[config.mk]
export PLATFORM = asap7
export DESIGN_NAME = pipe_unit_arbiter
export DESIGN_NICKNAME = d
export VERILOG_FILES = /design/src/rtl/pipe_unit_arbiter.sv
export SDC_FILE = /design/constraint.sdc
export NUM_CORES = 1
export LEC_CHECK = 0
export BUFFER_PORTS_ARGS = -buffer_cell BUFx2_ASAP7_75t_R
export CAP_MARGIN = 0
export CORE_MARGIN = 2
export CORE_UTILIZATION = 40
export CORNER = WC
export CTS_CLUSTER_SIZE = 20
export DETAILED_ROUTE_END_ITERATION = 12
export GPL_TIMING_DRIVEN = 0
export PLACE_DENSITY = 0.79
export SLEW_MARGIN = 10
export SYNTH_ARGS = -nofsm -noshare
export SYNTH_HDL_FRONTEND = slang
export SYNTH_SLANG_ARGS = --single-unit
[constraint.sdc]
# times in ps, capacitances in fF
create_clock -name clk -period 840 [get_ports clk]
set_input_delay 210 -clock clk [delete_from_list [all_inputs] [get_ports clk]]
set_output_delay 210 -clock clk [all_outputs]
set_load 5 [all_outputs]
[src/rtl/pipe_unit_arbiter.sv]
// Round-robin arbiter sharing one fixed-latency, stallable pipelined unit among NREQ requesters.
// Optional occupancy counter (occ/busy ports) enabled by defining PIPE_UNIT_ARBITER_OCC_EN.
module pipe_unit_arbiter #(
    parameter int unsigned NREQ  = 4,
    parameter int unsigned WIDTH = 32,
    parameter int unsigned LAT   = 16,
    parameter int unsigned IDW   = 2
) (
    input  logic                     clk,
    input  logic                     rst,
    input  logic [NREQ-1:0]          req_valid,
    input  logic [NREQ*WIDTH-1:0]    req_data,
    output logic [NREQ-1:0]          req_ready,
    output logic [WIDTH-1:0]         op_data,
    output logic                     op_valid,
    output logic                     unit_stall,
    input  logic [WIDTH-1:0]         unit_result,
    output logic [NREQ-1:0]          rsp_valid,
    output logic [WIDTH-1:0]         rsp_data,
`ifdef PIPE_UNIT_ARBITER_OCC_EN
    output logic [$clog2(LAT+1)-1:0] occ,
    output logic                     busy,
`endif
    input  logic [NREQ-1:0]          rsp_ready
);

    localparam int unsigned CW = IDW + 1;

    logic [IDW-1:0] rr_ptr_q, rr_ptr_d;
    logic [LAT-1:0] tag_v_q, tag_v_d;
    logic [IDW-1:0] tag_id_q [LAT];
    logic [IDW-1:0] tag_id_d [LAT];

    logic           tail_v;
    logic [IDW-1:0] tail_id;
    logic           grant_found;
    logic [IDW-1:0] grant_id;
    logic [CW-1:0]  cand;
    logic           issue;
    logic           rsp_accept;

    assign tail_v     = tag_v_q[LAT-1];
    assign tail_id    = tag_id_q[LAT-1];
    assign unit_stall = tail_v & ~rsp_ready[tail_id];
    assign rsp_accept = tail_v & rsp_ready[tail_id];
    assign rsp_data   = unit_result;
    assign issue      = grant_found & ~unit_stall;

    always_comb begin
        rsp_valid          = '0;
        rsp_valid[tail_id] = tail_v;
    end

    // Search rr_ptr, rr_ptr+1, ... modulo NREQ; the extra bit keeps the wrap exact for any NREQ.
    always_comb begin
        grant_found = 1'b0;
        grant_id    = '0;
        cand        = '0;
        for (int unsigned i = 0; i < NREQ; i++) begin
            cand = {1'b0, rr_ptr_q} + CW'(i);
            if (cand >= CW'(NREQ)) begin
                cand = cand - CW'(NREQ);
            end
            if (!grant_found && req_valid[cand[IDW-1:0]]) begin
                grant_found = 1'b1;
                grant_id    = cand[IDW-1:0];
            end
        end
    end

    always_comb begin
        req_ready = '0;
        op_valid  = 1'b0;
        op_data   = '0;
        rr_ptr_d  = rr_ptr_q;
        if (issue) begin
            req_ready[grant_id] = 1'b1;
            op_valid            = 1'b1;
            for (int unsigned k = 0; k < NREQ; k++) begin
                if (grant_id == IDW'(k)) begin
                    op_data = req_data[k*WIDTH +: WIDTH];
                end
            end
            rr_ptr_d = (grant_id == IDW'(NREQ - 1)) ? '0 : grant_id + IDW'(1);
        end
    end

    // Tags move in lockstep with the unit: bubbles shift too, everything holds on stall.
    always_comb begin
        tag_v_d  = tag_v_q;
        tag_id_d = tag_id_q;
        if (!unit_stall) begin
            tag_v_d[0]  = op_valid;
            tag_id_d[0] = grant_id;
            for (int unsigned i = 1; i < LAT; i++) begin
                tag_v_d[i]  = tag_v_q[i-1];
                tag_id_d[i] = tag_id_q[i-1];
            end
        end
    end

    always_ff @(posedge clk) begin
        if (rst) begin
            rr_ptr_q <= '0;
            tag_v_q  <= '0;
            for (int unsigned i = 0; i < LAT; i++) begin
                tag_id_q[i] <= '0;
            end
        end else begin
            rr_ptr_q <= rr_ptr_d;
            tag_v_q  <= tag_v_d;
            tag_id_q <= tag_id_d;
        end
    end

`ifdef PIPE_UNIT_ARBITER_OCC_EN
    localparam int unsigned OW = $clog2(LAT + 1);

    logic [OW-1:0] occ_q, occ_d;

    always_comb begin
        occ_d = occ_q;
        if (issue && !rsp_accept) begin
            occ_d = occ_q + OW'(1);
        end else if (!issue && rsp_accept) begin
            occ_d = occ_q - OW'(1);
        end
    end

    always_ff @(posedge clk) begin
        if (rst) begin
            occ_q <= '0;
        end else begin
            occ_q <= occ_d;
        end
    end

    assign occ  = occ_q;
    assign busy = (occ_q != '0);
`endif

endmodule

# == After elaboration in Yosys (flattened, before gate mapping) ==
# Index checks and enable logic that the tools add are counted.
# classes
n_reduce_logical,9
muxes,34
magnitude_cmp,12
n_eq_ne,3
n_bitwise,5
n_addsub,8
# op_table
op,count
32-bit 2-to-1 mux,5
"2-bit by 3-bit < comparator with 1-bit output, second input constant",6
2-bit 2-to-1 mux,9
1-bit 2-to-1 mux,12
1-bit binary-select mux with 2-bit select,5
"3-bit greater-or-equal comparator, second input constant",3
"2-bit by 1-bit subtractor with 2-bit output, second input constant",4
"2-bit by 2-bit adder with 3-bit output, second input constant",2
1-bit logical AND,5
4-bit bitwise AND,1
1-bit demux with 2-bit select,2
"2-bit == test, second input constant",2
"2-bit by 1-bit greater-or-equal comparator with 1-bit output, second input constant",2
4-bit 2-to-1 mux,1
"2-bit by 1-bit adder with 3-bit output, second input constant",1
"2-bit by 3-bit greater-or-equal comparator with 1-bit output, second input constant",1
1-bit logical NOT,3
"2-bit by 1-bit adder with 2-bit output, second input constant",1
1-bit bitwise AND,2
"2-bit by 1-bit == test with 1-bit output, second input constant",1
2-bit logical NOT,1
1-bit inverter,2
# totals
regBits,50
output_inout_bits,74
word_cells,89
inputBits,170

# == Depth between registers and ports, before layout ==
# Gate-level depths: netlist of the first run.
# logic_depth
depth_word,20
ltp_mapped,9
mapped_depth_nobuf,6

# == Worst setup path before layout of the first run ==
# Ideal clock, no wire load.
# synth_timing
path_kind,input to output
start,in req_valid[3]
end,out op_data[1]
path_stages,7
n_path_buf,2
arrival_ps,510.6
slack_ps,119.4
required_ps,630.0
cell_sequence,INVx1 -> AO221x1 -> BUFx3 -> BUFx2 -> OA31x2 -> OA21x2 -> OA31x2
# synth_between
elab_chain_cells,18
elab_cells_between_ends,32
cone_classes,3 x eq/ne; 21 x mux; 1 x bitwise; 7 x reduce/logical
# synth_rtl
element,line_no,text
from (decl),11,"input logic [NREQ-1:0] req_valid,"
1-bit binary-select mux with 2-bit select,64,if (!grant_found && req_valid[cand[IDW-1:0]]) begin
1-bit 2-to-1 mux (implied by the code),64,
1-bit 2-to-1 mux,64,
1-bit logical NOT,64,
1-bit logical AND,64,
1-bit 2-to-1 mux,64,
1-bit logical NOT,64,
1-bit logical AND,64,
1-bit 2-to-1 mux,64,
1-bit logical NOT,64,
1-bit logical AND,64,
2-bit 2-to-1 mux,64,
2-bit logical NOT,80,if (grant_id == IDW'(k)) begin
32-bit 2-to-1 mux (4 in a row),80,
32-bit 2-to-1 mux (*),76,if (issue) begin
to (decl),14,"output logic [WIDTH-1:0] op_data,"
# Every way passes the cells marked *; elsewhere a longest branch is shown, timed or not. The select of a mux whose other input is x is not followed.

# == Worst setup path after layout of the first run ==
# layout_timing
start,in req_valid[3]
end,out op_data[13]
# The elaborated chain is that of the path after synthesis.

==> results of run 1 <==
[metal layers]
layer	global-route usage (%)	vias up	routed length [um]
M1	-	2320	-
M2	16.6	2990	686
M3	14.3	454	831
M4	2.61	163	234
M5	5.22	8	238
M6	0	8	0
M7	0	-	0
[logic make-up (layout without fill, tap and decap cells)]
group | Yosys count | in the layout | synth area share (%)
compound gates | 191 | 191 | 42.3
buf+inv | 171 | 389 | 18.2
simple gates | 133 | 133 | 17.5
flops | 50 | 50 | 21.8
xor+xnor | 1 | 1 | 0.261
[worst register-to-register path: cells and delay by family, from the launching register on]
| kind | cells | stage delay, ps |
|---|---|---|
| buffers and inverters | 4 | 152 |
| and+or+nand+nor | 1 | 24 |
| DFF | 1 | 101 |
| AOI/OAI and AO/OA | 3 | 150 |
[how the worst max path moves through the flow]
| stage | slack, ps | from | cells after the start | endpoint |
|---|---|---|---|---|
| after detailed placement | 22 | req_valid[3] | 9 | op_data[13] |
| after global routing | 10 | req_valid[0] | 9 | op_data[3] |
| after floorplan | 119 | req_valid[3] | 7 | op_data[1] |
| after CTS | 22 | req_valid[3] | 9 | op_data[13] |
| after global placement | 25 | req_valid[3] | 9 | op_data[13] |
| final | 21 | req_valid[3] | 9 | op_data[13] |
[sequential cells by signal, summed over array words and instances (netlist names)]
signal and cells:
tag_v_q 16, rr_ptr_q 2, tag_id_q 30, tail_id 2
[area by class of cell]
cell class / count / area (um2)
fill: 878 / 77.4
multi-input combinational: 325 / 40.2
timing repair buffer: 211 / 15.4
sequential: 50 / 14.6
buffer: 134 / 10.5
tap: 94 / 2.74
inverter: 37 / 1.65
clock buffer: 7 / 0.656
[stage by stage]
stage	utilization, %	instance area (um2)
2_1_floorplan	-	66.9
3_3_place_gp	52.1	85.0
3_5_place_dp	52.1	85.0
4_1_cts	52.5	85.7
5_1_grt	52.5	85.7
6_report	52.5	85.7
[power by group]
part | switching [uW] | total (uW) | internal, uW
sequential | 1.27 | 58.7 | 57.3
clock | 15.7 | 26.0 | 10.3
combinational | 70.8 | 138 | 66.1
total | 87.8 | 222 | 134
[placed cells by master (no fill, tap or decap), drive strengths merged]
cell type / count
AND3: 73
INV: 37
OR2: 3
OA21: 35
OR4: 1
NAND2: 50
AO21: 4
AND4: 1
AOI21: 3
AO221: 2
OA211: 81
BUF: 352
OR3: 2
AND2: 3
XNOR2: 1
OA31: 64
OAI21: 1
DFFHQN: 50
AOI221: 1
==> impl_results.md, run 1 <==
- Primary FF master, synth: DFFHQNx1
- GRT Util Overall: 7.85%
- Die Wd: 16.9 um
- Pins Over Slew Limit: 0
- Synth Instances: 546
- Post-placement cell count: 851
- Largest stage delay, worst path: 55 ps
- Die Ht: 16.9 um
- Fraction of final layout cells with drive strength greater than 1: 70.8%
- Least-Margin Pin Slew: 117 ps
- Yosys top cell area share: 21.8%
- Number of global-route vias before repair: 5479
- Peak supply drop: 847 uV
- Cell Rows: 47
- Area grow syn2layout: 28.1%
- Slowest cell on crit path: OR3x2
- Total number of vias: 5943
- # port buffers: 211
- Setup violations, final: 0
- Synthesized area per cell: 0.123 um2
- Ys async rst share: 0%
- CTS tree: done
- Clock transition at the registers of the reported paths: 38 ps
- Pre-CTS WS: 22.1 ps
- Global route overflow: 0
- Yosys reg bits: 50
- Detail Placement HPWL: 1660 um
- HP Class: reg -> reg
- CP max FO: 10
- Final worst-path cycle share: 97.5%
- Worst-Skew Late Latency: 82 ps
- P_leak: 1.09 uW
- Crit start category: input port
- Final WL: 1990 um
- First-pass GRT wire length: 2900 um
- DRC Markers: 0
- Status: complete, no violations
- R2R Setup Slk: 395 ps
- RSZ-0062 raised after global routing: no
- CP Data Required Time: 630 ps
- DR pass1 iterations: 4
- Top cell by count, worst path: BUFx2
- Worst Setup End Kind: output pin
- Ys Warns: 1
- Hold Path Sink: tag_v_q[15]$_SDFFE_PP0N_
- # diodes: 0
- Hold Slack: 98.7 ps
- Pin count of the biggest net entering global routing: 14
- CP delay by family, top: buffers and inverters
- # H-tree levels: 2
- Hold path startpoint: tag_v_q[14]$_SDFFE_PP0N_
- CTS Hold Bufs: 0
- Fin nets: 934
- CTS resizes: 0
- Seq/Total Area, Yosys: 21.8%
- Setup bufs post-CTS: 0
- Total clock sinks: 50
- Worst r2r dst: tag_id_q[7]$_SDFFE_PP0N_
- Core area: 163 um2
- Final Non-Filler Cells: 858
- Tmin final: 819 ps
- Reg2Reg Depth: 8
- Number of I/O pins: 244
- Total Power: 223 uW
- Crit path kind: in -> out
- WL/cell: 2.32 um
- Final Hold Fails: 0
- PD cells: 2600 nW/um2
- CP bufs+invs: 5
- Final Wtd Congestion: 0.573
- Post-Route Setup TNS: 0 ps
- Initial core utilization: 41.0%
- Skew final: 5.58 ps
- Slew headroom: 63.3%
- Post-synth top area cell: DFFHQNx1
- Syn_nets: 716
- Mapped cell area: 66.9 um2
- Commonest cells post-synth: BUFx2, OA211x2, AND3x1
- Die ar.: 287 um2
- Fmax: 1220 MHz
- Most area-consuming cells after synthesis: DFFHQNx1, OA31x2, OA211x2, BUFx2, AND3x1
- CP cell instances: BUFx2 -> INVx1 -> AND4x1 -> BUFx2 -> OR3x2 -> BUFx3 -> AND3x1 -> OA31x2 -> BUFx2
- Most frequent cell after synthesis: BUFx2
- Clock tree buffer depth: 2
- Worst hold stages: 2
- Detailed router's first-iteration violation count: 146
- Max_cap viols: 0
- Post-route ant nets: 0
- Unique masters post-synth: 25
- FF-to-FF Start: tail_id[0]$_SDFFE_PP0N_
- CTS Buf Count: 5
- CP arrival: 609 ps
- Vias/cell: 6.93
- Root buf cell: BUFx4
- Final WS setup: 21.3 ps
Note: power is estimated with default switching activity, not from simulation.
==> run 2: changes to the inputs <==
Settings changed: CORE_ASPECT_RATIO set to 0.75, GPL_TIMING_DRIVEN 0 to 1.
==> run 2 against run 1 <==
Against the previous run: total power is 6.3% lower; cell count is 19% lower; die area is 0.37% higher; flip-flop and latch count stayed put; first-iteration DRC count is 8.2% higher; clock power hardly changed; fmax is 0.78% higher; critical path type unchanged; critical endpoint is now op_data[28]; largest cell class unchanged; largest power group unchanged.
==> impl_results.md, run 2 (synthesized netlist as in run 1, its figures left out) <==
- Status: complete, no violations
- PD cells: 2820 nW/um2 (+8.5%)
- Total number of vias: 5309 (-11%)
- P_leak: 0.867 uW (-21%)
- Filler Cell Count: 793 (-9.7%)
- # H-tree levels: 2 (unchanged)
- Hold Slack: 103 ps (+4.32 ps)
- First-pass GRT wire length: 2650 um (-8.7%)
- Largest stage delay, worst path: 105 ps (+50 ps)
- Max reg flops: 30 (unchanged)
- Initial core utilization: 41.7% (+0.69 points)
- Largest Register: tag_id_q
- CP arrival: 602 ps (-6 ps)
- Die ar.: 288 um2 (+0.37%)
- Clock tree buffer depth: 2 (unchanged)
- WL M4: 169 um (-28%)
- Top cell by count, worst path: BUFx2
- Number of I/O pins: 244 (unchanged)
- Crit path kind: in -> out
- Slowest cell on crit path: OR3x2
- Vias/cell: 7.63 (+10%)
- CTS resizes: 0 (unchanged)
- DRC Markers: 0 (unchanged)
- Final worst-path cycle share: 96.7% (-0.75 points)
- Largest regs: tag_id_q: 30 flops, tag_v_q: 16 flops
- Top sig layer: M6
- Area grow syn2layout: 10.6%
- M2 Routed Length: 624 um (-9.0%)
- Pins Over Slew Limit: 0 (unchanged)
- HP Class: reg -> reg
- CP Data Required Time: 630 ps (about the same)
- Crit start category: input port
- Pin count of the biggest net entering global routing: 58 (+44)
- Global route overflow: 0 (unchanged)
- Peak supply drop: 835 uV (-1.4%)
- Max_cap viols: 0 (unchanged)
- Tmin final: 812 ps (-6.32 ps)
- Skew final: 5.81 ps (+0.233 ps)
- Clock transition at the registers of the reported paths: 38 ps (about the same)
- Commonest non-fill, non-tap cell in the layout: BUFx2
- DR pass1 iterations: 2 (-2)
- GRT Util Overall: 6.93% (-0.92 points)
- Final Wtd Congestion: 0.549 (-4.2%)
- Fmax: 1230 MHz (+0.78%)
- CP cell instances: BUFx2 -> INVx1 -> AND4x1 -> OR3x2 -> AND3x1 -> OA31x2 -> BUFx2
- WL/cell: 2.48 um (+7.0%)
- Post-route ant nets: 0 (unchanged)
- CP max FO: 34 (+24)
- Most frequent cells in the layout: BUFx2, OA211x2, AND3x1
- Setup bufs post-CTS: 0 (unchanged)
- Worst Setup End Kind: output pin
- Root buf cell: BUFx4
- Setup violations, final: 0 (unchanged)
- Die Wd: 18.9 um (+12%)
- Worst-Skew Late Latency: 82 ps (about the same)
- # diodes: 0 (unchanged)
- Fin nets: 786 (-16%)
- Final Hold Fails: 0 (unchanged)
- Slew headroom: 17.0% (-46 points)
- Routed wl M3: 728 um (-12%)
- # port buffers: 179 (-15%)
- CTS Buf Count: 5 (unchanged)
- Fraction of final layout cells with drive strength greater than 1: 64.0% (-6.9 points)
- RSZ-0062 raised after global routing: no
- Detail Placement HPWL: 1360 um (-18%)
- Least-Margin Pin Slew: 266 ps (+148 ps)
- Core area: 160 um2 (-1.7%)
- Die Ht: 15.2 um (-10%)
- Cell Rows: 40 (-15%)
- Post-Route Setup TNS: 0 ps (unchanged)
- Total clock sinks: 50 (unchanged)
- Number of global-route vias before repair: 4851 (-11%)
- Final WL: 1730 um (-13%)
- CTS Hold Bufs: 0 (unchanged)
- CTS tree: done
- Detailed router's first-iteration violation count: 158 (+8.2%)
[run 2: cell types whose count changed in the layout (fill, tap and decap cells not counted)]
cell | previous run | this run
AO221x1 | 2 | 1
AO221x2 | 0 | 1
BUFx12f | 1 | 0
BUFx2 | 326 | 191
BUFx3 | 14 | 5
BUFx4f | 3 | 0
BUFx5 | 0 | 1
BUFx6f | 3 | 2
[run 2: critical path: cells and delay by family]
kind            cells  cell delay (ps)
compound gates      1               42
simple gates        3              236
buf+inv             3              104
[run 2: area by class of cell]
cell class,instances,area (um2),area share [%]
clock buffers,7,0.656,0.886
inverters,37,1.65,2.23
repair buffers,197,14.6,19.8
flip-flops and latches,50,14.6,19.7
well taps,80,2.33,3.15
multi-input cells,325,40.2,54.3
[run 2: path summary, 6_finish.rpt]
path / start / to / slack [ps] / depth (start not counted)
worst max register to register: tail_id[1]$_SDFFE_PP0N_ / tag_v_q[4]$_SDFFE_PP0N_ / 255 / 8
worst min-delay path: tag_v_q[14]$_SDFFE_PP0N_ / tag_v_q[15]$_SDFFE_PP0N_ / 103 / 2
worst min register to register: tag_v_q[14]$_SDFFE_PP0N_ / tag_v_q[15]$_SDFFE_PP0N_ / 103 / 2
worst max-delay path: req_valid[3] / op_data[28] / 28 / 7
[run 2: power breakdown]
part,switching (uW),leakage (uW),total (uW),internal (uW)
Combinational,64.2,0.728,124,58.8
Clock,15.8,0.0101,26.1,10.3
Sequential,1.28,0.128,58.7,57.3
Total,81.4,0.867,209,126
[run 2: stage by stage]
stage | setup WS (ps) | utilization (%) | cells | power [uW] | instance area (um2)
3_3_place_gp | 19.6 | 45.7 | 689 | 184 | 73.4
5_1_grt | 14.4 | 46.2 | 696 | 215 | 74.0
4_1_cts | 13.1 | 46.2 | 696 | 209 | 74.0
6_report | 27.6 | 46.2 | 696 | 209 | 74.0
2_1_floorplan | 119 | - | 546 | 165 | 66.9
3_5_place_dp | 13.1 | 45.7 | 689 | 185 | 73.4
[run 2: metal layers]
layer,vias to the layer above,GRT usage (%)
M2,2714,14.8
M4,164,2.05
M6,0,0.144
M1,2025,-
M5,12,5.06
M3,394,12.3
M7,-,0
==> run 3: changes to the inputs <==
Settings changed: CORE_MARGIN 2 to 2.5, CTS_BUF_LIST set to BUFx16f_ASAP7_75t_R.
==> run 3 against run 2 <==
Against the previous run: clock-buffer cell count fell by 2; register-to-register slack improved by 3 ps; largest power group unchanged; combinational power barely moved.
==> impl_results.md, run 3 (synthesized netlist as in run 1, its figures left out) <==
- Total clock sinks: 50 (unchanged)
- Clock tree buffer depth: 2 (unchanged)
- CTS resizes: 0 (unchanged)
- Logic pwr share: 52.2% (-7.2 points)
- P_leak: 0.894 uW (+3.1%)
- Global route overflow: 0 (unchanged)
- Filler Cell Count: 763 (-3.8%)
- Worst-Skew Late Latency: 57 ps (-25 ps)
- DRC Markers: 0 (unchanged)
- Root buf cell: BUFx16f
- CTS Buf Count: 5 (unchanged)
- Core area: 160 um2 (unchanged)
- Final Hold Fails: 0 (unchanged)
- CP Data Required Time: 630 ps (about the same)
- Setup bufs post-CTS: 0 (unchanged)
- R2R Setup Slk: 258 ps (+3 ps)
- Crit path kind: in -> out
- Seq pwr share: 25.1% (-3.0 points)
- CP arrival: 598 ps (-4 ps)
- Slowest cell on crit path: BUFx3
- Peak supply drop: 1450 uV (+74%)
- Detailed router's first-iteration violation count: 173 (+9.5%)
- CTS tree: done
- Fmax: 1240 MHz (+0.55%)
- Most frequent cells in the layout: BUFx2, OA211x2, AND3x1
- Clock transition at the registers of the reported paths: 17 ps (-21 ps)
- CP cell instances: BUFx2 -> INVx1 -> AND4x1 -> BUFx3 -> OA31x2 -> OA21x2 -> OA31x2 -> BUFx2
- Commonest non-fill, non-tap cell in the layout: BUFx2
- Tmin final: 808 ps (-4.48 ps)
- Status: complete, no violations
- RSZ-0062 raised after global routing: no
- DR pass1 iterations: 4 (+2)
- # port buffers: 179 (unchanged)
- Largest Register: tag_id_q
- Largest stage delay, worst path: 72 ps (-33 ps)
- Vias/cell: 7.69 (+0.77%)
- PD cells: 3150 nW/um2 (+12%)
- Pin count of the biggest net entering global routing: 58 (unchanged)
- Fraction of final layout cells with drive strength greater than 1: 63.9% (about the same)
- HP Class: reg -> reg
- Post-route ant nets: 0 (unchanged)
- Max reg flops: 30 (unchanged)
- Pre-CTS WS: 35.6 ps (+22.5 ps)
- WL/cell: 2.61 um (+5.1%)
- Reported net switching power: 86.0 uW (+5.8%)
- Initial core utilization: 41.7% (unchanged)
- Worst Setup SP: req_valid[3]
- Max_cap viols: 0 (unchanged)
- Worst r2r dst: tag_id_q[27]$_SDFFE_PP0N_
- Final WL: 1820 um (+5.0%)
- Least-Margin Pin Slew: 276 ps (+10.2 ps)
- FF-to-FF Start: tail_id[1]$_SDFFE_PP0N_
- CTS Hold Bufs: 0 (unchanged)
- Final WS setup: 32.1 ps (+4.48 ps)
- CP delay by family, top: buffers and inverters
- Die Ht: 16.2 um (+6.6%)
- Final worst-path cycle share: 96.2% (-0.53 points)
- Total number of vias: 5342 (+0.62%)
- Pins Over Slew Limit: 0 (unchanged)
- Hold Slack: 101 ps (-1.75 ps)
- Number of global-route vias before repair: 4935 (+1.7%)
- Clock power frac: 22.7% (+10 points)
- Reg2Reg Depth: 8 (unchanged)
- Critical Path End: op_data[20]
- # diodes: 0 (unchanged)
- Skew final: 3.75 ps (-2.06 ps)
- Die ar.: 323 um2 (+12%)
- CP max FO: 21 (-38%)
- Slew headroom: 13.8% (-3.2 points)
- Final Wtd Congestion: 0.556 (+1.3%)
- # H-tree levels: 2 (unchanged)
- CP bufs+invs: 4 (+1)
- Area grow syn2layout: 12.2%
- Cell Rows: 40 (unchanged)
- Worst Setup End Kind: output pin
- Die Wd: 19.9 um (+5.3%)
- Setup violations, final: 0 (unchanged)
- First-pass GRT wire length: 2660 um (+0.26%)
- Largest regs: tag_id_q: 30 flops, tag_v_q: 16 flops
- Internal Power: 150 uW (+19%)
- Stages on worst setup path: 8 (+1)
- GRT Util Overall: 6.37% (-0.55 points)
- Net Sw Frac: 36.3% (-2.7 points)
- Post-Route Setup TNS: 0 ps (unchanged)
- Detail Placement HPWL: 1440 um (+6.1%)
- Number of I/O pins: 244 (unchanged)
- Fin nets: 785 (-0.13%)
- Crit start category: input port
run 3: cell types whose count changed in the layout (fill, tap and decap cells not counted):
cell / change
BUFx5: +2
BUFx4: -5
BUFx6f: -1
BUFx16f: +5
BUFx3: +1
INVx2: +1
BUFx2: -5
INVx6: +1
run 3: through the flow:
step / total power (uW) / utilization (%) / area, um2 / instances
2_1_floorplan: 165 / - / 66.9 / 546
3_3_place_gp: 184 / 45.7 / 73.3 / 688
3_5_place_dp: 185 / 45.7 / 73.3 / 688
4_1_cts: 238 / 46.8 / 75.1 / 695
5_1_grt: 244 / 46.8 / 75.1 / 695
6_report: 237 / 46.8 / 75.1 / 695
run 3: layout make-up:
| type | instances | area, um2 | share of cell area, % |
|---|---|---|---|
| multi-input cells | 325 | 40.2 | 53.5 |
| inverters | 37 | 1.65 | 2.19 |
| clock inverters | 2 | 0.175 | 0.233 |
| well taps | 80 | 2.33 | 3.11 |
| flip-flops and latches | 50 | 14.6 | 19.4 |
| clock buffers | 5 | 1.60 | 2.14 |
| repair buffers | 196 | 14.6 | 19.4 |
run 3: how the worst min path moves through the flow:
stage	from	end	slack, ps	depth (start not counted)
5_1_grt	tag_v_q[14]$_SDFFE_PP0N_	tag_v_q[15]$_SDFFE_PP0N_	105	2
3_5_place_dp	tag_v_q[14]$_SDFFE_PP0N_	tag_v_q[15]$_SDFFE_PP0N_	103	2
3_3_place_gp	tag_v_q[14]$_SDFFE_PP0N_	tag_v_q[15]$_SDFFE_PP0N_	102	2
6_report	tag_v_q[14]$_SDFFE_PP0N_	tag_v_q[15]$_SDFFE_PP0N_	101	2
4_1_cts	tag_v_q[14]$_SDFFE_PP0N_	tag_v_q[15]$_SDFFE_PP0N_	102	2
2_1_floorplan	tag_v_q[14]$_SDFFE_PP0N_	tag_v_q[15]$_SDFFE_PP0N_	99	2
run 3: routing by layer:
| metal | global-route usage (%) | routed length (um) | up-vias |
|---|---|---|---|
| M1 | - | - | 2022 |
| M2 | 12.3 | 596 | 2745 |
| M3 | 11.0 | 741 | 378 |
| M4 | 2.24 | 191 | 183 |
| M5 | 6.11 | 282 | 14 |
| M6 | 0.169 | 3 | 0 |
| M7 | 0 | 0 | - |
run 3: power groups by stage:
stage / Sequential, uW / Combinational [uW] / Clock [uW]
after floorplan: 60.8 / 104 / 0
after global placement: 60.9 / 123 / 0
after CTS: 59.5 / 124 / 54.0
after detailed placement: 61.0 / 124 / 0
after global routing: 59.5 / 128 / 55.8
final: 59.5 / 124 / 53.7
run 3: worst register-to-register path, stage delays in order (launching register included):
cell and delay, ps:
DFFHQNx1 113, NAND2x1 23, OA211x2 56, OAI21x1 37, BUFx6f 84, INVx2 29, BUFx2 107, NAND2x1 64
OA211x2 47
